This run uses the ASAP7 PDK with modified .lib files. The gates' delay, capacitance and power values were changed, so the results differ from those of the original ASAP7. The other PDK files (.lef, .gds, wire RC) are unchanged.

===== src/rtl/regfile_write_arbiter_pkg.sv =====
// rtl/regfile_write_arbiter_pkg.sv - shared widths and constants for the writeback arbiter
package regfile_write_arbiter_pkg;

  localparam int REG_ADDR_W = 5;
  localparam int DATA_W     = 32;
  localparam int NUM_REGS   = 32;

  localparam logic [REG_ADDR_W-1:0] ZERO_REG = '0;

endpackage


===== src/rtl/dec5to32.sv =====
// rtl/dec5to32.sv - 5-to-32 one-hot decoder with enable
module dec5to32
  import regfile_write_arbiter_pkg::*;
(
  input  logic [REG_ADDR_W-1:0] addr_i,
  input  logic                  en_i,
  output logic [NUM_REGS-1:0]   onehot_o
);

  always_comb begin
    onehot_o = '0;
    if (en_i) begin
      onehot_o[addr_i] = 1'b1;
    end
  end

endmodule


===== src/rtl/regfile_write_arbiter_rr_arbiter.sv =====
// rtl/regfile_write_arbiter_rr_arbiter.sv - combinational round-robin pick starting at ptr_i
module regfile_write_arbiter_rr_arbiter #(
  parameter int N     = 3,
  parameter int IDX_W = 2
) (
  input  logic [N-1:0]     req_i,
  input  logic [IDX_W-1:0] ptr_i,
  output logic [N-1:0]     gnt_o,
  output logic [IDX_W-1:0] idx_o
);

  int               cand;
  logic [IDX_W-1:0] cidx;
  logic             found;

  always_comb begin
    gnt_o = '0;
    idx_o = '0;
    found = 1'b0;
    cand  = 0;
    cidx  = '0;
    for (int k = 0; k < N; k++) begin
      cand = int'(ptr_i) + k;
      if (cand >= N) begin
        cand = cand - N;
      end
      cidx = IDX_W'(cand);
      if (!found && req_i[cidx]) begin
        found       = 1'b1;
        gnt_o[cidx] = 1'b1;
        idx_o       = cidx;
      end
    end
  end

endmodule


===== src/rtl/regfile_write_arbiter.sv =====
// rtl/regfile_write_arbiter.sv - round-robin share of the register-file write port with pending-write mask
module regfile_write_arbiter
  import regfile_write_arbiter_pkg::*;
#(
  parameter int NUM_REQ       = 3,
  parameter bit ZERO_REG_DROP = 1'b1
) (
  input  logic                          clock,
  input  logic                          ctrl_reset_n,
  input  logic [NUM_REQ-1:0]            req_valid,
  input  logic [REG_ADDR_W*NUM_REQ-1:0] req_reg,
  input  logic [DATA_W*NUM_REQ-1:0]     req_data,
  output logic [NUM_REQ-1:0]            req_ready,
  output logic                          ctrl_writeEnable,
  output logic [REG_ADDR_W-1:0]         ctrl_writeReg,
  output logic [DATA_W-1:0]             data_writeReg,
  output logic [NUM_REGS-1:0]           pend_mask
);

  localparam int PTR_W = $clog2(NUM_REQ);

  logic [PTR_W-1:0]      rr_ptr_q, rr_ptr_d;
  logic                  we_q, we_d;
  logic [REG_ADDR_W-1:0] wreg_q, wreg_d;
  logic [DATA_W-1:0]     wdata_q, wdata_d;

  logic [NUM_REQ-1:0]    gnt;
  logic [PTR_W-1:0]      gnt_idx;
  logic [REG_ADDR_W-1:0] sel_reg;
  logic [DATA_W-1:0]     sel_data;
  logic                  accept;
  logic                  drop;

  regfile_write_arbiter_rr_arbiter #(
    .N     (NUM_REQ),
    .IDX_W (PTR_W)
  ) u_rr_arbiter (
    .req_i (req_valid),
    .ptr_i (rr_ptr_q),
    .gnt_o (gnt),
    .idx_o (gnt_idx)
  );

  assign sel_reg   = req_reg[REG_ADDR_W*int'(gnt_idx) +: REG_ADDR_W];
  assign sel_data  = req_data[DATA_W*int'(gnt_idx) +: DATA_W];
  assign accept    = |gnt;
  assign drop      = ZERO_REG_DROP && (sel_reg == ZERO_REG);
  assign req_ready = ctrl_reset_n ? gnt : '0;

  // Dropped register-0 writes still advance the pointer but leave address/data untouched.
  always_comb begin
    rr_ptr_d = rr_ptr_q;
    we_d     = 1'b0;
    wreg_d   = wreg_q;
    wdata_d  = wdata_q;
    if (accept) begin
      rr_ptr_d = (gnt_idx == PTR_W'(NUM_REQ - 1)) ? '0 : gnt_idx + PTR_W'(1);
      if (!drop) begin
        we_d    = 1'b1;
        wreg_d  = sel_reg;
        wdata_d = sel_data;
      end
    end
  end

  always_ff @(posedge clock or negedge ctrl_reset_n) begin
    if (!ctrl_reset_n) begin
      rr_ptr_q <= '0;
      we_q     <= 1'b0;
      wreg_q   <= '0;
      wdata_q  <= '0;
    end else begin
      rr_ptr_q <= rr_ptr_d;
      we_q     <= we_d;
      wreg_q   <= wreg_d;
      wdata_q  <= wdata_d;
    end
  end

  assign ctrl_writeEnable = we_q;
  assign ctrl_writeReg    = wreg_q;
  assign data_writeReg    = wdata_q;

  logic [NUM_REGS-1:0] dec_oh [NUM_REQ+1];

  for (genvar i = 0; i < NUM_REQ; i++) begin : g_req_dec
    dec5to32 u_dec (
      .addr_i   (req_reg[REG_ADDR_W*i +: REG_ADDR_W]),
      .en_i     (req_valid[i]),
      .onehot_o (dec_oh[i])
    );
  end

  dec5to32 u_dec_out (
    .addr_i   (wreg_q),
    .en_i     (we_q),
    .onehot_o (dec_oh[NUM_REQ])
  );

  always_comb begin
    pend_mask = '0;
    for (int i = 0; i <= NUM_REQ; i++) begin
      pend_mask = pend_mask | dec_oh[i];
    end
    if (ZERO_REG_DROP) begin
      pend_mask[ZERO_REG] = 1'b0;
    end
  end

endmodule


===== config.mk =====
export PLATFORM = asap7
export DESIGN_NAME = regfile_write_arbiter
export DESIGN_NICKNAME = d
export VERILOG_FILES = /design/src/rtl/regfile_write_arbiter_pkg.sv /design/src/rtl/dec5to32.sv /design/src/rtl/regfile_write_arbiter_rr_arbiter.sv /design/src/rtl/regfile_write_arbiter.sv
export SDC_FILE = /design/constraint.sdc
export NUM_CORES = 1
export LEC_CHECK = 0
export ABC_AREA = 0
export BUFFER_PORTS_ARGS = -buffer_cell BUFx4_ASAP7_75t_R
export CORE_UTILIZATION = 35
export CORNER = WC
export CTS_CLUSTER_DIAMETER = 50
export DETAILED_ROUTE_END_ITERATION = 7
export SLEW_MARGIN = 30
export SYNTH_ARGS = -nofsm -noshare
export SYNTH_HDL_FRONTEND = slang
export SYNTH_SLANG_ARGS = --single-unit
export WC_NLDM_LIB_FILES = /design/modified/asap7sc7p5t_AO_RVT_SS_nldm_211120.lib /design/modified/asap7sc7p5t_INVBUF_RVT_SS_nldm_220122.lib /design/modified/asap7sc7p5t_OA_RVT_SS_nldm_211120.lib /design/modified/asap7sc7p5t_SIMPLE_RVT_SS_nldm_211120.lib /design/modified/asap7sc7p5t_SEQ_RVT_SS_nldm_220123.lib

===== constraint.sdc =====
# times in ps, capacitances in fF
create_clock -name clock -period 776 [get_ports clock]
set_input_delay 155.2 -clock clock [delete_from_list [all_inputs] [get_ports clock]]
set_output_delay 155.2 -clock clock [all_outputs]
set_load 5 [all_outputs]

===== asap7_excerpts/config.mk =====
# Some lines of asap7/config.mk
# The design's config.mk overrides what is set with ?=.
export DONT_USE_CELLS          = *x1p*_ASAP7* *xp*_ASAP7*
export DONT_USE_CELLS          += SDF* ICG*
export MIN_ROUTING_LAYER       ?= M2
export MIN_CLK_ROUTING_LAYER   ?= M4
export MAX_ROUTING_LAYER       ?= M7

===== asap7_excerpts/tech.lef =====
# Some lines of asap7/lef/asap7_tech_1x_201209.lef
LAYER M1
  TYPE ROUTING ;
  DIRECTION VERTICAL ;
  PITCH 0.036 ;
  WIDTH 0.018 ;
END M1
LAYER M2
  TYPE ROUTING ;
  DIRECTION HORIZONTAL ;
  WIDTH 0.018 ;
  PITCH 0.045 0.036 ;
END M2
LAYER M3
  TYPE ROUTING ;
  DIRECTION VERTICAL ;
  PITCH 0.036 ;
  WIDTH 0.018 ;
END M3
LAYER M4
  TYPE ROUTING ;
  DIRECTION HORIZONTAL ;
  PITCH 0.048 ;
  WIDTH 0.024 ;
END M4
LAYER M5
  TYPE ROUTING ;
  DIRECTION VERTICAL ;
  PITCH 0.048 ;
  WIDTH 0.024 ;
END M5
LAYER M6
  TYPE ROUTING ;
  DIRECTION HORIZONTAL ;
  PITCH 0.064 ;
  WIDTH 0.032 ;
END M6
LAYER M7
  TYPE ROUTING ;
  DIRECTION VERTICAL ;
  PITCH 0.064 ;
  WIDTH 0.032 ;
  TYPE ROUTING ;
  DIRECTION VERTICAL ;
END M7
# Some lines of asap7/lef/asap7sc7p5t_28_R_1x_220121a.lef
SITE asap7sc7p5t
  CLASS CORE ;
  SIZE 0.054 BY 0.270 ;
END asap7sc7p5t

===== asap7_excerpts/setRC.tcl =====
# Some lines of asap7/setRC.tcl
# kohm/um and fF/um, for estimates until the routed wires are extracted.
set_layer_rc -layer M2 -resistance 4.62311E-02 -capacitance 1.84542E-01
set_layer_rc -layer M3 -resistance 3.63251E-02 -capacitance 1.53955E-01
set_layer_rc -layer M4 -resistance 2.03083E-02 -capacitance 1.89434E-01
set_layer_rc -layer M5 -resistance 1.93005E-02 -capacitance 1.71593E-01
set_layer_rc -layer M6 -resistance 1.18619E-02 -capacitance 1.76146E-01
set_layer_rc -layer M7 -resistance 1.25311E-02 -capacitance 1.47030E-01
set_wire_rc -signal -resistance 3.23151E-02 -capacitance 1.73323E-01
set_wire_rc -clock -resistance 5.13971E-02 -capacitance 1.44549E-01

===== asap7_excerpts/modified/cells.lib =====
/* modified .lib (not the original values) */
/* An excerpt, not the whole library; the values are the modified ones that the flow read. Cells:
   for some kinds of gate, the type with the most instances after synthesis of the first run. Some
   cells of the worst setup path after synthesis of the first run are included. Delay tables are
   given for some arcs of that path, cut to the rows and columns near its slews and loads. Of an
   arc's conditions, only those that set its delay on the path are kept. The other tables are
   samples, cut to their first index points. All files have the units and conditions of the first.
   Other cells, attributes and tables are omitted. */
/* /design/modified/asap7sc7p5t_AO_RVT_SS_nldm_211120.lib (modified) */
library (asap7sc7p5t_AO_RVT_SS_nldm_211120) {
  delay_model : table_lookup;
  capacitive_load_unit (1,ff);
  leakage_power_unit : "1pW";
  time_unit : "1ps";
  voltage_unit : "1V";
  input_threshold_pct_fall : 50;
  input_threshold_pct_rise : 50;
  nom_voltage : 0.63;
  output_threshold_pct_fall : 50;
  output_threshold_pct_rise : 50;
  slew_lower_threshold_pct_fall : 10;
  slew_lower_threshold_pct_rise : 10;
  slew_upper_threshold_pct_fall : 90;
  slew_upper_threshold_pct_rise : 90;
  lu_table_template (delay_template_7x7_x1) {
    variable_1 : input_net_transition;
    variable_2 : total_output_net_capacitance;
  }
  cell (AO21x1_ASAP7_75t_R) {
    area : 0.08748;
    leakage_power () {
      value : 1882.77;
    }
    pin (Y) {
      direction : output;
      function : "(A1 * A2) + (B)";
    }
    pin (A1) {
      direction : input;
      capacitance : 0.607117;
      rise_capacitance : 0.607117;
      fall_capacitance : 0.598331;
    }
    pin (A2) {
      direction : input;
      capacitance : 0.623337;
      rise_capacitance : 0.623057;
      fall_capacitance : 0.623337;
    }
    pin (B) {
      direction : input;
      capacitance : 0.624386;
      rise_capacitance : 0.619902;
      fall_capacitance : 0.624386;
    }
  }
  cell (AO32x1_ASAP7_75t_R) {
    area : 0.11664;
    pin (Y) {
      direction : output;
      function : "(A1 * A2 * A3) + (B1 * B2)";
      timing () {
        related_pin : "B1";
        timing_sense : positive_unate;
        timing_type : combinational;
        when : "(A1 * A2 * !A3 * B2)";
        cell_rise (delay_template_7x7_x1) {
          index_1 ("10, 20");
          index_2 ("2.88, 5.76");
          values ( \
            "63.415, 86.9701", \
            "67.3167, 91.011" \
          );
        }
      }
    }
    pin (A1) {
      direction : input;
      capacitance : 0.551034;
      rise_capacitance : 0.547645;
      fall_capacitance : 0.551034;
    }
    pin (A2) {
      direction : input;
      capacitance : 0.451768;
      rise_capacitance : 0.451768;
      fall_capacitance : 0.448603;
    }
    pin (A3) {
      direction : input;
      capacitance : 0.508762;
      rise_capacitance : 0.508762;
      fall_capacitance : 0.504254;
    }
    pin (B1) {
      direction : input;
      capacitance : 0.490163;
      rise_capacitance : 0.490163;
      fall_capacitance : 0.489885;
    }
    pin (B2) {
      direction : input;
      capacitance : 0.440251;
      rise_capacitance : 0.440251;
      fall_capacitance : 0.435307;
    }
  }
}
/* /design/modified/asap7sc7p5t_INVBUF_RVT_SS_nldm_220122.lib (modified) */
library (asap7sc7p5t_INVBUF_RVT_SS_nldm_211120) {
  lu_table_template (delay_template_7x7_x1) {
    variable_1 : input_net_transition;
    variable_2 : total_output_net_capacitance;
  }
  cell (BUFx2_ASAP7_75t_R) {
    area : 0.0729;
    leakage_power () {
      value : 2527.11;
    }
    pin (Y) {
      direction : output;
      function : "A";
    }
    pin (A) {
      direction : input;
      capacitance : 0.56728;
      rise_capacitance : 0.56728;
      fall_capacitance : 0.56714;
    }
  }
  cell (BUFx6f_ASAP7_75t_R) {
    area : 0.1458;
    pin (Y) {
      direction : output;
      function : "A";
      timing () {
        related_pin : "A";
        timing_sense : positive_unate;
        timing_type : combinational;
        cell_fall (delay_template_7x7_x1) {
          index_1 ("5, 10");
          index_2 ("2.88, 5.76, 11.52");
          values ( \
            "17.1073, 19.5761, 23.6881", \
            "18.4873, 20.9095, 24.9856" \
          );
        }
      }
    }
    pin (A) {
      direction : input;
      capacitance : 1.25355;
      rise_capacitance : 1.25355;
      fall_capacitance : 1.25218;
    }
  }
  cell (INVx1_ASAP7_75t_R) {
    area : 0.04374;
    leakage_power () {
      value : 1202.17;
    }
    pin (Y) {
      direction : output;
      function : "!A";
    }
    pin (A) {
      direction : input;
      capacitance : 0.723457;
      rise_capacitance : 0.723457;
      fall_capacitance : 0.72264;
    }
  }
  cell (INVx3_ASAP7_75t_R) {
    area : 0.0729;
    pin (Y) {
      direction : output;
      function : "!A";
      timing () {
        related_pin : "A";
        timing_sense : negative_unate;
        timing_type : combinational;
        cell_rise (delay_template_7x7_x1) {
          index_1 ("5, 10, 20, 40");
          index_2 ("2.88, 5.76, 11.52");
          values ( \
            "12.4265, 19.362, 33.2208", \
            "14.3313, 21.375, 35.1819", \
            "18.4787, 25.3698, 39.2993", \
            "24.662, 33.6753, 47.8149" \
          );
        }
      }
    }
    pin (A) {
      direction : input;
      capacitance : 2.05271;
      rise_capacitance : 2.05271;
      fall_capacitance : 2.04975;
    }
  }
}
/* /design/modified/asap7sc7p5t_OA_RVT_SS_nldm_211120.lib (modified) */
library (asap7sc7p5t_OA_RVT_SS_nldm_211120) {
  lu_table_template (delay_template_7x7_x1) {
    variable_1 : input_net_transition;
    variable_2 : total_output_net_capacitance;
  }
  power_lut_template (power_template_7x7_x1) {
    variable_1 : input_transition_time;
    variable_2 : total_output_net_capacitance;
  }
  cell (OA21x2_ASAP7_75t_R) {
    area : 0.10206;
    pin (Y) {
      direction : output;
      function : "(A1 * B) + (A2 * B)";
      timing () {
        related_pin : "A1";
        timing_sense : positive_unate;
        timing_type : combinational;
        cell_rise (delay_template_7x7_x1) {
          index_1 ("20, 40");
          index_2 ("1.44, 2.88");
          values ( \
            "36.5879, 42.6017", \
            "43.391, 49.3837" \
          );
        }
      }
    }
    pin (A1) {
      direction : input;
      capacitance : 0.569436;
      rise_capacitance : 0.564247;
      fall_capacitance : 0.569436;
    }
    pin (A2) {
      direction : input;
      capacitance : 0.602646;
      rise_capacitance : 0.602646;
      fall_capacitance : 0.601781;
    }
    pin (B) {
      direction : input;
      capacitance : 0.590085;
      rise_capacitance : 0.590085;
      fall_capacitance : 0.583357;
    }
  }
  cell (OAI21x1_ASAP7_75t_R) {
    area : 0.11664;
    leakage_power () {
      value : 3646.59;
    }
    pin (Y) {
      direction : output;
      function : "(!A1 * !A2) + (!B)";
      internal_power () {
        related_pin : "B";
        when : "(!A1 * A2)";
        rise_power (power_template_7x7_x1) {
          index_1 ("5, 10");
          index_2 ("0.72, 1.44");
          values ( \
            "0.236885, 0.239849", \
            "0.232674, 0.235632" \
          );
        }
      }
    }
    pin (A1) {
      direction : input;
      capacitance : 1.14135;
      rise_capacitance : 1.14135;
      fall_capacitance : 1.13051;
    }
    pin (A2) {
      direction : input;
      capacitance : 0.970547;
      rise_capacitance : 0.970547;
      fall_capacitance : 0.968474;
    }
    pin (B) {
      direction : input;
      capacitance : 1.29599;
      rise_capacitance : 1.29497;
      fall_capacitance : 1.29599;
    }
  }
}
/* /design/modified/asap7sc7p5t_SIMPLE_RVT_SS_nldm_211120.lib (modified) */
library (asap7sc7p5t_SIMPLE_RVT_SS_nldm_211120) {
  lu_table_template (delay_template_7x7_x1) {
    variable_1 : input_net_transition;
    variable_2 : total_output_net_capacitance;
  }
  power_lut_template (power_template_7x7_x1) {
    variable_1 : input_transition_time;
    variable_2 : total_output_net_capacitance;
  }
  cell (AND3x1_ASAP7_75t_R) {
    area : 0.08748;
    leakage_power () {
      value : 1688.74;
    }
    pin (Y) {
      direction : output;
      function : "(A * B * C)";
      internal_power () {
        related_pin : "C";
        rise_power (power_template_7x7_x1) {
          index_1 ("5, 10");
          index_2 ("0.72, 1.44");
          values ( \
            "0.0686553, 0.0712066", \
            "0.0670169, 0.0695115" \
          );
        }
      }
    }
    pin (A) {
      direction : input;
      capacitance : 0.757162;
      rise_capacitance : 0.754923;
      fall_capacitance : 0.757162;
    }
    pin (B) {
      direction : input;
      capacitance : 0.705364;
      rise_capacitance : 0.705364;
      fall_capacitance : 0.692738;
    }
    pin (C) {
      direction : input;
      capacitance : 0.704273;
      rise_capacitance : 0.704273;
      fall_capacitance : 0.689208;
    }
  }
  cell (AND5x2_ASAP7_75t_R) {
    area : 0.2916;
    pin (Y) {
      direction : output;
      function : "(A * B * C * D * E)";
      timing () {
        related_pin : "D";
        timing_sense : positive_unate;
        timing_type : combinational;
        cell_rise (delay_template_7x7_x1) {
          index_1 ("40, 80, 160");
          index_2 ("5.76, 11.52, 23.04");
          values ( \
            "102.531, 128.608, 176.476", \
            "111.395, 137.49, 185.456", \
            "124.216, 151.089, 199.207" \
          );
        }
      }
    }
    pin (A) {
      direction : input;
      capacitance : 1.28452;
      rise_capacitance : 1.28096;
      fall_capacitance : 1.28452;
    }
    pin (B) {
      direction : input;
      capacitance : 1.22144;
      rise_capacitance : 1.22144;
      fall_capacitance : 1.17883;
    }
    pin (C) {
      direction : input;
      capacitance : 1.25899;
      rise_capacitance : 1.25899;
      fall_capacitance : 1.21551;
    }
    pin (D) {
      direction : input;
      capacitance : 1.21714;
      rise_capacitance : 1.21714;
      fall_capacitance : 1.16356;
    }
    pin (E) {
      direction : input;
      capacitance : 1.19794;
      rise_capacitance : 1.19794;
      fall_capacitance : 1.14567;
    }
  }
  cell (NAND2x1_ASAP7_75t_R) {
    area : 0.08748;
    leakage_power () {
      value : 2417.16;
    }
    pin (Y) {
      direction : output;
      function : "(!A) + (!B)";
      timing () {
        related_pin : "A";
        timing_sense : negative_unate;
        timing_type : combinational;
        cell_rise (delay_template_7x7_x1) {
          index_1 ("5, 10");
          index_2 ("0.72, 1.44");
          values ( \
            "16.7568, 22.0701", \
            "18.5974, 23.9564" \
          );
        }
      }
    }
    pin (A) {
      direction : input;
      capacitance : 0.906401;
      rise_capacitance : 0.906401;
      fall_capacitance : 0.874572;
    }
    pin (B) {
      direction : input;
      capacitance : 0.905955;
      rise_capacitance : 0.905865;
      fall_capacitance : 0.905955;
    }
  }
  cell (NOR2x2_ASAP7_75t_R) {
    area : 0.1458;
    leakage_power () {
      value : 3814.13;
    }
    pin (Y) {
      direction : output;
      function : "(!A * !B)";
      timing () {
        related_pin : "B";
        timing_sense : negative_unate;
        timing_type : combinational;
        cell_fall (delay_template_7x7_x1) {
          index_1 ("20, 40, 80");
          index_2 ("5.76, 11.52, 23.04");
          values ( \
            "23.1038, 35.4456, 59.7206", \
            "29.6663, 41.9209, 66.3741", \
            "40.5099, 55.2146, 79.6702" \
          );
        }
      }
    }
    pin (A) {
      direction : input;
      capacitance : 1.71962;
      rise_capacitance : 1.67061;
      fall_capacitance : 1.71962;
    }
    pin (B) {
      direction : input;
      capacitance : 1.83086;
      rise_capacitance : 1.83086;
      fall_capacitance : 1.82847;
    }
  }
  cell (OR3x1_ASAP7_75t_R) {
    area : 0.08748;
    leakage_power () {
      value : 2018.92;
    }
    pin (Y) {
      direction : output;
      function : "(A) + (B) + (C)";
      timing () {
        related_pin : "A";
        timing_sense : positive_unate;
        timing_type : combinational;
        cell_rise (delay_template_7x7_x1) {
          index_1 ("5, 10");
          index_2 ("0.72, 1.44, 2.88");
          values ( \
            "17.7107, 22.1975, 30.7951", \
            "19.3163, 23.8251, 32.4632" \
          );
        }
      }
    }
    pin (A) {
      direction : input;
      capacitance : 0.637048;
      rise_capacitance : 0.637048;
      fall_capacitance : 0.636189;
    }
    pin (B) {
      direction : input;
      capacitance : 0.592647;
      rise_capacitance : 0.584998;
      fall_capacitance : 0.592647;
    }
    pin (C) {
      direction : input;
      capacitance : 0.593252;
      rise_capacitance : 0.582888;
      fall_capacitance : 0.593252;
    }
  }
  cell (TIEHIx1_ASAP7_75t_R) {
    area : 0.04374;
    leakage_power () {
      value : 2.14419;
    }
    pin (H) {
      direction : output;
      function : "1";
    }
  }
}
/* /design/modified/asap7sc7p5t_SEQ_RVT_SS_nldm_220123.lib (modified) */
library (asap7sc7p5t_SEQ_RVT_SS_nldm_220123) {
  lu_table_template (delay_template_7x7) {
    variable_1 : input_net_transition;
    variable_2 : total_output_net_capacitance;
  }
  power_lut_template (passive_power_template_7x1) {
    variable_1 : input_transition_time;
  }
  cell (DFFASRHQNx1_ASAP7_75t_R) {
    area : 0.37908;
    leakage_power () {
      value : 7127.81;
    }
    pin (QN) {
      direction : output;
      function : "IQN";
      timing () {
        related_pin : "CLK";
        timing_sense : non_unate;
        timing_type : rising_edge;
        cell_rise (delay_template_7x7) {
          index_1 ("5, 10");
          index_2 ("0.72, 1.44");
          values ( \
            "62.5912, 69.3398", \
            "64.1201, 70.8808" \
          );
        }
      }
    }
    pin (CLK) {
      direction : input;
      capacitance : 0.438322;
      rise_capacitance : 0.438322;
      fall_capacitance : 0.43773;
      internal_power () {
        when : "(!D * !RESETN * !SETN * !QN)";
        rise_power (passive_power_template_7x1) {
          index_1 ("5, 10, 20");
          values ( \
            "0.167692, 0.16645, 0.164483" \
          );
        }
      }
    }
    pin (D) {
      direction : input;
      capacitance : 0.533089;
      rise_capacitance : 0.533089;
      fall_capacitance : 0.52691;
    }
    pin (RESETN) {
      direction : input;
      capacitance : 0.711065;
      rise_capacitance : 0.711065;
      fall_capacitance : 0.708077;
    }
    pin (SETN) {
      direction : input;
      capacitance : 1.03667;
      rise_capacitance : 1.03667;
      fall_capacitance : 1.03616;
    }
    ff (IQN,IQNN) {
      clear : "!SETN";
      clocked_on : "CLK";
      next_state : "!D";
      preset : "!RESETN";
    }
  }
}

Results with the modified .lib:
Use of the excerpt's cells after synthesis of the first run

Instances and area:

| cell type                     | count | total area (um^2) |
|---|---|---|
| INVx1                         | 58    | 2.537 |
| AND3x1                        | 48    | 4.199 |
| DFFASRHQNx1                   | 40    | 15.163 |
| AO21x1                        | 39    | 3.412 |
| OAI21x1                       | 38    | 4.432 |
| OR3x1                         | 33    | 2.887 |
| BUFx2                         | 25    | 1.822 |
| NAND2x1                       | 8     | 0.700 |
| AO32x1                        | 4     | 0.467 |
| BUFx6f                        | 3     | 0.437 |
| OA21x2                        | 2     | 0.204 |
| AND5x2                        | 1     | 0.292 |
| NOR2x2                        | 1     | 0.146 |
| INVx3                         | 1     | 0.073 |
| TIEHIx1                       | 1     | 0.044 |
| types not in the excerpt (16) | 149   | 18.954 |
| total                         | 451   | 55.768 |

Slew, load and delay along the worst setup path after synthesis of the first run

Ideal clock, no wire load.

Path type: input port to flip-flop
Input arrival: 155.2 ps

Arc by arc:

| cell type | pins  | transitions | input transition (ps) | fanout | load (fF) | cell delay (ps) |
|---|---|---|---|---|---|---|
| BUFx6f    | A->Y  | fall->fall  | 0.0                   | 9      | 8.32      | 20.1 |
| INVx3     | A->Y  | fall->rise  | 15.5                  | 8      | 6.08      | 24.3 |
| AND3x4    | C->Y  | rise->rise  | 36.4                  | 4      | 2.74      | 59.7 |
| OA21x2    | A1->Y | rise->rise  | 28.6                  | 1      | 1.25      | 38.7 |
| BUFx6f    | A->Y  | rise->rise  | 19.0                  | 9      | 5.03      | 20.8 |
| AO32x1    | B1->Y | rise->rise  | 13.3                  | 3      | 3.17      | 67.1 |
| AND5x2    | D->Y  | rise->rise  | 67.0                  | 6      | 4.70      | 103.7 |
| NOR2x2    | B->Y  | rise->fall  | 61.3                  | 10     | 10.27     | 46.0 |
| BUFx4f    | A->Y  | fall->fall  | 59.2                  | 10     | 9.68      | 39.1 |
| OAI21x1   | A2->Y | fall->rise  | 23.6                  | 1      | 0.53      | 19.1 |

Arrival time: 594.0 ps
Required time: 744.1 ps
Slack: 150.1 ps

Results with the modified .lib:
==> metrics.md, run 1 <==
| Metric | Value |
|---|---|
| Worst slew pin tran | `201 ps` |
| Worst-path clk slew | `26 ps` |
| Sequential cell area | `15.2 um2` |
| Synth Register Bits | `40` |
| Dpl ws | `86.2 ps` |
| Vias/cell | `7.33` |
| Hold path depth | `1` |
| Worst hold path class | `register to register` |
| Final worst setup slack | `149 ps` |
| Routed Wire Length | `1800 um` |
| Routability congestion estimate | `0.573` |
| Yosys cell types | `31` |
| DRT Pass-1 Iters | `4` |
| Post-DP Area | `77.3 um2` |
| First-pass GRT wire length | `2750 um` |
| # port buffers | `187` |
| Nature of the critical path startpoint | `input pin` |
| DRC | `0` |
| Outcome | `completed` |
| R2r startpoint | `rr_ptr_q[0]` |
| Async set-reset flop share out of synthesis | `100%` |
| Worst reg2reg setup slack | `164 ps` |
| Power density over the cells | `2590 mW/mm2` |
| Antenna viol nets, final | `0` |
| Worst path slowest cell | `AO33x2` |
| M3 Track Usage GR | `18.9%` |
| RSZ-0062 raised after global routing | `false` |
| Final Hold Viols | `0` |
| Top-area cell type share of the netlist area | `27.2%` |
| M4 Use GR | `5.81%` |
| Core area | `156 um2` |
| # diodes | `0` |
| Hold_sp | `data_writeReg[2]` |
| DRT iter0 DRCs | `205` |
| Period minus WS final | `627 ps` |
| Die area | `214 um2` |
| Grt peak-use layer | `M2` |
| Critical Path AT | `658 ps` |
| Setup bufs post-CTS | `0` |
| Reg2Reg Depth | `8` |
| Crit path required time | `807 ps` |
| CTS tree | `built` |
| Cell taking the most area after synthesis | `DFFASRHQNx1` |
| Starting density of the core | `35.7%` |
| Setup violations, final | `0` |
| Clk_skew | `2.90 ps` |
| Largest net degree at the start of global routing | `44` |
| Pins Over Slew Limit | `0` |
| Top cells by area, synth | `DFFASRHQNx1 27%, OAI22x1 9.4%, AO221x1 8.4%` |
| Number of hold buffers added after cts | `0` |
| Multi-input logic area | `35.3 um2` |
| Total GRT Usage | `10.1%` |
| R2r endpoint | `data_writeReg[27]` |
| Critical path type | `input pin to register` |
| Cells after synthesis | `451` |
| Share of cells above drive strength 1 | `37.8%` |
| DR WL/cell | `2.39 um` |
| Nets@finish | `776` |
| Leak Pwr | `1250 nW` |
| GRT Residual Overflow | `0` |
| Total Power | `0.000202 W` |
| CTS Sinks | `40` |
| Worst path max stage delay | `91 ps` |
| TritonCTS buffer count | `5` |
| Placed cell count | `745` |
| Area Overhead vs Synth | `40.1%` |
| Achievable Freq | `1600 MHz` |
| PostCTS Resize Cnt | `0` |
| Max Cap Viol | `0` |
| H-tree depth | `2` |
| Worst setup EP type | `register` |
| Final Cell Area | `78.1 um2` |
| Layout fillers | `884` |
| # rows | `46` |
| Slew margin rel. | `37.3%` |
| Critical-path cell list | `BUFx4, AO21x1, AO221x2, NAND2x1, AO33x2, AND5x2, BUFx2, OR3x1, OAI21x1` |
| M2 Use GR | `21.3%` |
| Critical path peak fanout | `32` |
| CP top delay family | `compound AO/OA/AOI/OAI gates` |
| CTS max path bufs | `2` |
| Final std cells w/o fill | `753` |
| Yosys warning count | `1` |
| Root Driver | `BUFx4` |
| # IOs | `189` |
| Worst Path Buf+Inv | `2` |
| Detailed-route via count | `5522` |
| Final period utilization | `80.8%` |
| Die Ht | `14.6 um` |
| Worst Hold End | `data_writeReg[2]` |
| Die Width | `14.6 um` |
| Area of the mapped netlist | `55.8 um2` |
| Worst skew pair latency | `58 ps` |
| Detailed Place HPWL | `1420 um` |
| Vias in the first global route | `5253` |
| Main synth FF type | `DFFASRHQNx1` |
| Post-synthesis sequential area ratio | `27.2%` |
| Max VDD drop | `0.000664 V` |
| Mean Syn Cell Area | `0.124 um2` |
| TNS Setup | `0 ps` |
==> logic make-up (layout without fill, tap and decap cells) <==
kind of cell | Yosys count | after routing | share of synthesized area, %
and+or+nand+nor | 131 | 131 | 21.3
AOI/OAI and AO/OA | 188 | 188 | 42.1
other | 2 | 41 | 0.157
DFF | 40 | 40 | 27.2
buffers and inverters | 90 | 261 | 9.31
==> power by group <==
group | total, W | internal, W | switching (W)
clock | 0.0000248 | 0.00000913 | 0.0000157
combinational | 0.000123 | 0.0000456 | 0.0000766
sequential | 0.0000541 | 0.0000436 | 0.0000104
total | 0.000202 | 0.0000984 | 0.000103
==> worst max-delay path by stage <==
stage / depth (start not counted) / slack, ps / end / from
2_1_floorplan: 10 / 150 / data_writeReg[0] / req_valid[1]
3_3_place_gp: 9 / 93 / data_writeReg[2] / req_valid[2]
3_5_place_dp: 9 / 86 / data_writeReg[27] / req_valid[2]
4_1_cts: 9 / 151 / data_writeReg[27] / req_valid[2]
5_1_grt: 9 / 135 / data_writeReg[27] / req_valid[2]
6_report: 9 / 149 / data_writeReg[27] / req_valid[2]
==> worst register-to-register path, stage delays in order, from the launching register on <==
cell	delay [ps]
DFFASRHQNx1	101
INVx1	50
AND3x4	71
OA21x2	50
AO32x1	82
AND5x2	81
BUFx2	64
OR3x1	71
OAI21x1	16
==> synth_stat cells (2+ instances only) <==
cell,n
INVx1,58
AND3x1,48
DFFASRHQNx1,40
AO21x1,39
OAI21x1,38
OAI22x1,36
AND2x2,35
OR3x1,33
AO221x1,32
AO22x1,31
BUFx2,25
NAND2x1,8
AO32x1,4
BUFx6f,3
AND4x1,2
BUFx4f,2
OA211x2,2
OA21x2,2
==> stage by stage <==
| stage | utilization (%) | hold slack [ps] |
|---|---|---|
| detailed placement | 49.4 | 72.6 |
| CTS | 50.0 | 72.8 |
| global route | 50.0 | 74.9 |
| finish | 50.0 | 72.2 |
| global placement | 49.4 | 72.4 |
| floorplan | - | 70.2 |
==> routing by layer <==
layer / routed length (um) / share of wire, % / vias up
M7: 0 / 0 / -
M6: 0 / 0 / 0
M5: 100 / 5.6 / 0
M4: 267 / 15 / 120
M3: 795 / 44 / 456
M2: 633 / 35 / 2884
M1: - / - / 2062
==> cell type report <==
| class | count | area share [%] |
|---|---|---|
| tie cells | 41 | 2.30 |
| flip-flops and latches | 40 | 19.4 |
| inverters | 59 | 3.34 |
| repair buffers | 194 | 25.2 |
| well taps | 92 | 3.43 |
| multi-input cells | 319 | 45.2 |
| clock buffers | 8 | 1.06 |
==> layout by cell type, fill, tap and decap left out, types with 2 or more instances in the layout <==
cell type,instances
AO221x1,31
NAND2x1,8
OAI22x1,36
AO21x1,39
BUFx2,7
AO22x1,31
INVx1,58
AND2x2,35
AND4x1,2
AO32x1,4
AND3x1,48
OR3x1,33
OA21x2,2
OAI21x1,38
OA211x2,2
DFFASRHQNx1,40
BUFx4,192
TIEHIx1,40
==> flip-flops by register name, summed over array words and instances (netlist names) <==
register          cells
data_writeReg        32
ctrl_writeReg         5
rr_ptr_q              2
ctrl_writeEnable      1
No activity file was read; power rests on OpenSTA's default activity.
==> run 2: changes to the inputs <==
--- a/config.mk
+++ b/config.mk
@@ -5,7 +5,7 @@
 export SDC_FILE = /design/constraint.sdc
 export NUM_CORES = 1
 export LEC_CHECK = 0
-export ABC_AREA = 0
+export ABC_AREA = 1
 export BUFFER_PORTS_ARGS = -buffer_cell BUFx4_ASAP7_75t_R
 export CORE_UTILIZATION = 35
 export CORNER = WC
==> constraint.sdc (replaced) <==
# times in ps, capacitances in fF
create_clock -name clock -period 520 [get_ports clock]
set_input_delay 104 -clock clock [delete_from_list [all_inputs] [get_ports clock]]
set_output_delay 104 -clock clock [all_outputs]
set_load 5 [all_outputs]
Results with the modified .lib:
==> run 2 against run 1 <==
Net effect: the run now ends with negative setup slack unresolved; final cell count is 33% higher; clock power increased by 52%; largest power group unchanged; die area is 27% higher; setup slack worse by 170 ps.
==> metrics.md, run 2 <==
| Metric | Value |
|---|---|
| Outcome | `complete, but fails checks` |
| Failing checks | `negative setup slack` |
| # port buffers | `187 (unchanged)` |
| # IOs | `189 (unchanged)` |
| Most common cell after layout, fill and taps aside | `BUFx4` |
| Die area | `272 um2 (+27%)` |
| Final Hold Viols | `0 (unchanged)` |
| Post-synthesis compound-gate area fraction | `18.0% (-24 points)` |
| Mean Syn Cell Area | `0.118 um2 (-4.8%)` |
| Final std cells w/o fill | `998 (+33%)` |
| Number of flip-flops in the largest register | `32 (unchanged)` |
| Worst-path clk slew | `26 ps (about the same)` |
| Yosys cell types | `30 (-3.2%)` |
| Layout fillers | `1126 (+27%)` |
| Final worst setup slack | `-18.3 ps (-167 ps)` |
| Critical path type | `register to output port` |
| Routability congestion estimate | `0.584 (+1.9%)` |
| Starting density of the core | `35.7% (-0.037 points)` |
| Routed Wire Length | `2170 um (+21%)` |
| Die Width | `16.5 um (+13%)` |
| Max Cap Viol | `0 (unchanged)` |
| Worst setup EP type | `output port` |
| Critical-path cell list | `BUFx3, XOR2x2, NOR2x2, BUFx2, NOR3x1, NOR3x2, NOR3x2, BUFx6f, BUFx12f, NOR2x2, BUFx6f` |
| Detailed-route via count | `6759 (+22%)` |
| Synth Register Bits | `40 (unchanged)` |
| Largest family of logic cells by synthesized area | `simple AND/OR/NAND/NOR gates` |
| Worst path max stage delay | `73 ps (-17 ps)` |
| Leak Pwr | `1880 nW (+50%)` |
| Crit path required time | `416 ps (-391 ps)` |
| Worst path slowest cell | `DFFASRHQNx1` |
| RSZ-0062 raised after global routing | `true` |
| Share of cells above drive strength 1 | `43.4% (+5.6 points)` |
| # diodes | `0 (unchanged)` |
| Root Driver | `BUFx4` |
| Antenna viol nets, final | `0 (unchanged)` |
| First-pass GRT wire length | `3290 um (+20%)` |
| Worst slew pin tran | `170 ps (-31.1 ps)` |
| Largest net degree at the start of global routing | `41 (-6.8%)` |
| Achievable Freq | `1860 MHz` |
| Xor/xnor share of the synthesized area | `0.218% (+0.22 points)` |
| M4 WL post-DR | `210 um (-21%)` |
| Wire length on M2 | `731 um (+15%)` |
| Max VDD drop | `0.00294 V (+340%)` |
| DRT Pass-1 Iters | `3 (-1)` |
| Post-synthesis sequential area ratio | `20.6% (-6.6 points)` |
| Setup violations, final | `37 (+37)` |
| Nature of the critical path startpoint | `register` |
| Area of the mapped netlist | `73.6 um2 (+32%)` |
| Vias/cell | `6.77 (-7.6%)` |
| CTS max path bufs | `2 (unchanged)` |
| Placed cell count | `975 (+31%)` |
| Die Ht | `16.5 um (+13%)` |
| Final period utilization | `104%` |
| Slew margin rel. | `47.0% (+9.7 points)` |
| Period minus WS final | `538 ps` |
| Async set-reset flop share out of synthesis | `100% (unchanged)` |
| Total GRT Usage | `9.54% (-0.58 points)` |
| Pins Over Slew Limit | `0 (unchanged)` |
| Worst skew pair latency | `58 ps (about the same)` |
| Detailed Place HPWL | `1750 um (+23%)` |
| H-tree depth | `2 (unchanged)` |
| Most frequent cell after synthesis | `NOR2x1` |
| # rows | `53 (+15%)` |
| Simple-Gate Fraction of Synth Area | `49.6% (+28 points)` |
| Worst hold path class | `input pin to asynchronous set/reset pin` |
| Clk_skew | `3.98 ps (+1.08 ps)` |
| Number of hold buffers added after cts | `0 (unchanged)` |
| Top-area cell type share of the netlist area | `20.6% (-6.6 points)` |
| CTS Sinks | `40 (unchanged)` |
| TritonCTS buffer count | `5 (unchanged)` |
| Total Power | `0.000977 W (+380%)` |
| Cell taking the most area after synthesis | `DFFASRHQNx1` |
| WL M3 | `1100 um (+38%)` |
| Top cells by count, synth | `135 x NOR2x1, 74 x INVx1, 54 x OR3x1, 42 x OR4x1` |
| Yosys warning count | `1 (unchanged)` |
| Nets@finish | `1008 (+30%)` |
| Core area | `206 um2 (+32%)` |
| Power density over the cells | `9430 mW/mm2 (+260%)` |
| Adder-cell share of the synthesized area | `0% (unchanged)` |
| GRT Residual Overflow | `0 (unchanged)` |
| Critical Path AT | `434 ps (-223 ps)` |
| DRT iter0 DRCs | `124 (-40%)` |
| Area Overhead vs Synth | `40.8%` |
| Critical path peak fanout | `31 (-3.1%)` |
| DR WL/cell | `2.18 um (-8.8%)` |
| Top cells by area, synth | `DFFASRHQNx1 21%, NOR2x1 16%, NOR3x1 8.7%` |
| WHS | `59.7 ps (-12.5 ps)` |
| Commonest non-fill, non-tap cells in the layout | `190 x BUFx4, 125 x NOR2x1, 70 x INVx1, 54 x BUFx2, 52 x OR3x1` |
| Vias in the first global route | `6494 (+24%)` |
| Main synth FF type | `DFFASRHQNx1` |
| CTS tree | `built` |
| DRC | `0 (unchanged)` |
| Cells after synthesis | `625 (+39%)` |
run 2: power by group:
group	internal (W)	switching, W
registers	0.000106	0.0000146
clock network	0.0000150	0.0000226
logic	0.000342	0.000475
run 2: worst max-delay path, delay by kind of cell (launching register included):
family	cells	cell delay, ps
and+or+nand+nor	5	118
DFF	1	73
xor gates and xnor gates	1	49
buffers and inverters	5	119
run 2: kinds of logic after synthesis:
family                    Yosys count
other                               2
AOI/OAI and AO/OA                 108
buffers and inverters             134
and+or+nand+nor                   340
xor gates and xnor gates            1
DFF                                40
run 2: cell type report:
| cell class | count | area, um2 | share of cell area (%) |
|---|---|---|---|
| multi-input combinational | 449 | 51.2 | 49.4 |
| timing repair buffer | 271 | 27.5 | 26.6 |
| sequential | 40 | 15.2 | 14.6 |
| inverter | 84 | 3.97 | 3.83 |
| tap | 106 | 3.09 | 2.98 |
| tie | 41 | 1.79 | 1.73 |
| clock buffer | 7 | 0.860 | 0.831 |
run 2: repair_timing:
| item | 4_1_cts | 5_1_grt |
|---|---|---|
| setup buffers | 6 | 6 |
| endpoints found under the setup margin | 43 | 47 |
| resized for setup | 41 | 8 |
| pin swaps | 8 | 5 |
| gates cloned | 3 | 0 |
run 2: per-stage QoR:
step	area (um2)	setup slack, ps	utilization [%]	setup TNS [ps]
6_report	104	-18.3	50.2	-425
5_1_grt	104	-37.3	50.2	-1278
4_1_cts	102	-15.0	49.6	-420
3_5_place_dp	99.0	-42.6	48.0	-1321
3_3_place_gp	99.0	-36.0	48.0	-1090
2_1_floorplan	75.3	-32.4	-	-816
run 2: path summary, 6_finish.rpt:
path / from / to / slack [ps] / cells past startpoint
min in group clock: data_writeReg[5] / data_writeReg[5] / 91 / 3
worst min-delay path: ctrl_reset_n / data_writeReg[27] / 60 / 2
worst max register to register: rr_ptr_q[0] / data_writeReg[17] / -15 / 18
worst min register to register: data_writeReg[5] / data_writeReg[5] / 91 / 3
max in group asynchronous: ctrl_reset_n / data_writeReg[24] / 373 / 4
worst max-delay path: rr_ptr_q[0] / req_ready[1] / -18 / 11
run 2: layer usage:
layer	GRT usage, %	vias to the layer above	share of wire (%)
M7	0	-	0
M6	0	0	0
M5	3.18	0	6.1
M4	2.93	133	9.7
M3	20.6	437	51
M2	19.6	3592	34
M1	-	2597	-
==> run 3: changes to the inputs <==
--- a/config.mk
+++ b/config.mk
@@ -5,7 +5,6 @@
 export SDC_FILE = /design/constraint.sdc
 export NUM_CORES = 1
 export LEC_CHECK = 0
-export ABC_AREA = 1
 export BUFFER_PORTS_ARGS = -buffer_cell BUFx4_ASAP7_75t_R
 export CORE_UTILIZATION = 35
 export CORNER = WC
Results with the modified .lib:
==> run 3 against run 2 <==
Net effect: the run now ends clean; critical path type unchanged; via count fell by 15%; wire length fell by 16%; global-route usage rose by 0.58 points; register-to-register slack improved by 19 ps; final area fell by 19%; non-clock buffer count fell by 25; sequential cell count did not move; total power fell by 68%; clock power rose by 3%; worst hold slack got worse by 12 ps; sequential power fell by 35%; combinational power fell by 76%.
==> metrics.md, run 3 (synthesis gave the netlist of run 1 again) <==
| Metric | Value |
|---|---|
| H-tree depth | `2 (unchanged)` |
| Critical path type | `register to output port` |
| DRC | `0 (unchanged)` |
| CTS tree | `built` |
| Worst path slowest cell | `DFFASRHQNx1` |
| Power density over the cells | `3760 mW/mm2 (-60%)` |
| Routability congestion estimate | `0.587 (+0.48%)` |
| Clk_skew | `3.67 ps (-0.312 ps)` |
| Worst hold path class | `input pin to asynchronous set/reset pin` |
| Worst setup EP type | `output port` |
| Worst reg2reg setup slack | `4 ps (+19 ps)` |
| Largest net degree at the start of global routing | `35 (-15%)` |
| WL M3 | `840 um (-23%)` |
| Wire length on M2 | `614 um (-16%)` |
| Critical-path cell list | `BUFx3, INVx3, AND3x4, OA21x2, BUFx10, AND2x4, BUFx4` |
| Vias in the first global route | `5435 (-16%)` |
| Total GRT Usage | `10.1% (+0.58 points)` |
| Reg2Reg Depth | `9 (-9)` |
| Nets@finish | `828 (-18%)` |
| Final period utilization | `99.8% (-3.7 points)` |
| Achievable Freq | `1930 MHz (+3.7%)` |
| Worst slew pin tran | `191 ps (+21.4 ps)` |
| Number of flip-flops in the largest register | `32 (unchanged)` |
| Most common cell after layout, fill and taps aside | `BUFx4` |
| Setup violations, final | `0 (-100%)` |
| Pins Over Slew Limit | `0 (unchanged)` |
| Commonest non-fill, non-tap cells in the layout | `192 x BUFx4, 52 x INVx1, 40 x DFFASRHQNx1, 40 x TIEHIx1` |
| Max VDD drop | `0.00106 V (-64%)` |
| Area Overhead vs Synth | `49.9%` |
| Leak Pwr | `1400 nW (-25%)` |
| Critical path peak fanout | `33 (+6.5%)` |
| Detailed-route via count | `5728 (-15%)` |
| Worst path max stage delay | `77 ps (+3 ps)` |
| WHS | `47.5 ps (-12.2 ps)` |
| Worst Path Buf+Inv | `4 (-1)` |
| Crit path required time | `416 ps (about the same)` |
| M2 Use GR | `21.6% (+2.0 points)` |
| Root Driver | `BUFx4` |
| Vias/cell | `7.12 (+5.1%)` |
| Antenna viol nets, final | `0 (unchanged)` |
| Die Ht | `14.6 um (-11%)` |
| Nature of the critical path startpoint | `register` |
| Slew margin rel. | `40.3% (-6.7 points)` |
| # rows | `46 (-13%)` |
| CTS max path bufs | `2 (unchanged)` |
| R2r endpoint | `data_writeReg[27]` |
| Layout fillers | `863 (-23%)` |
| M4 WL post-DR | `283 um (+35%)` |
| Detailed Place HPWL | `1490 um (-15%)` |
| Die area | `214 um2 (-21%)` |
| Die Width | `14.6 um (-11%)` |
| Starting density of the core | `35.7% (+0.037 points)` |
| CTS Sinks | `40 (unchanged)` |
| Outcome | `completed` |
| Period minus WS final | `519 ps (-19.4 ps)` |
| GRT Residual Overflow | `0 (unchanged)` |
| M3 Track Usage GR | `19.7% (-0.90 points)` |
| M4 Use GR | `5.23% (+2.3 points)` |
| # diodes | `0 (unchanged)` |
| Routed Wire Length | `1830 um (-16%)` |
| Core area | `156 um2 (-24%)` |
| Share of cells above drive strength 1 | `44.9% (+1.5 points)` |
| R2r startpoint | `rr_ptr_q[0]` |
| First-pass GRT wire length | `2780 um (-15%)` |
| RSZ-0062 raised after global routing | `true` |
| DR WL/cell | `2.28 um (+4.6%)` |
| DRT Pass-1 Iters | `4 (+1)` |
| TNS Setup | `0 ps (+425 ps)` |
| DRT iter0 DRCs | `189 (+52%)` |
| Final Hold Viols | `0 (unchanged)` |
| Critical Path AT | `415 ps (-19 ps)` |
| # port buffers | `187 (unchanged)` |
| TritonCTS buffer count | `5 (unchanged)` |
| Grt peak-use layer | `M2` |
| # IOs | `189 (unchanged)` |
| CP top delay family | `buffers and inverters` |
| Max Cap Viol | `0 (unchanged)` |
| Worst-path clk slew | `28 ps (+2 ps)` |
| Worst skew pair latency | `59 ps (about the same)` |
-- run 3: changes by cell type in the layout (fill, tap and decap cells not counted), sizes merged, moves of 15 or more --
cell	before	now
NOR2	170	2
NOR3	44	0
OR4	42	0
AO21	1	39
AND2	0	35
AND3	16	49
OA21	32	2
AO221	3	32
BUF	278	252
INV	84	60
OAI21	17	38
OR3	54	33
OAI22	21	36
-- run 3: timing repair --
item	CTS	global route
setup endpoints to repair	28	50
gates cloned	0	3
gates resized for setup	13	27
pin swaps	0	8
setup buffers	0	6
hold buffers	0	0
-- run 3: per-stage QoR --
step | util [%] | std cells | setup WS, ps | instance area (um2) | power, W
6_report | 53.5 | 805 | 1.10 | 83.6 | 0.000314
5_1_grt | 53.5 | 805 | -10.8 | 83.6 | 0.000328
4_1_cts | 52.6 | 796 | 0.464 | 82.1 | 0.000312
3_5_place_dp | 51.9 | 788 | -40.4 | 81.0 | 0.000273
3_3_place_gp | 51.9 | 788 | -32.6 | 81.0 | 0.000272
2_1_floorplan | - | 490 | -49.1 | 58.0 | 0.000213
-- run 3: power breakdown --
part | total, W | leakage [nW] | switching [W] | internal (W)
combinational | 0.000198 | 1210 | 0.000121 | 0.0000752
sequential | 0.0000782 | 176 | 0.0000130 | 0.0000650
clock | 0.0000388 | 20.3 | 0.0000249 | 0.0000139
-- run 3: how the worst max path moves through the flow --
| stage | cells after the start | slack, ps | endpoint | start |
|---|---|---|---|---|
| floorplan | 9 | -49 | data_writeReg[0] | rr_ptr_q[0] |
| global placement | 9 | -33 | data_writeReg[27] | req_valid[0] |
| detailed placement | 10 | -40 | data_writeReg[27] | req_valid[0] |
| CTS | 5 | 0.5 | pend_mask[28] | ctrl_writeReg[4] |
| global route | 9 | -11 | data_writeReg[27] | rr_ptr_q[0] |
| finish | 7 | 1 | req_ready[2] | rr_ptr_q[0] |
-- run 3: metal layers --
| metal | vias up | part of all wire (%) |
|---|---|---|
| M1 | 2166 | - |
| M2 | 2940 | 33 |
| M3 | 503 | 46 |
| M4 | 119 | 15 |
| M5 | 0 | 5.2 |
| M6 | 0 | 0 |
| M7 | - | 0 |
-- run 3: layout make-up --
| type | instances | area [um2] | share of cell area [%] |
|---|---|---|---|
| multi-input combinational | 319 | 35.8 | 42.8 |
| tie | 41 | 1.79 | 2.14 |
| sequential | 40 | 15.2 | 18.1 |
| clock inverter | 2 | 0.146 | 0.174 |
| tap | 92 | 2.68 | 3.21 |
| clock buffer | 6 | 0.714 | 0.854 |
| timing repair buffer | 246 | 24.4 | 29.2 |
| inverter | 59 | 2.97 | 3.56 |
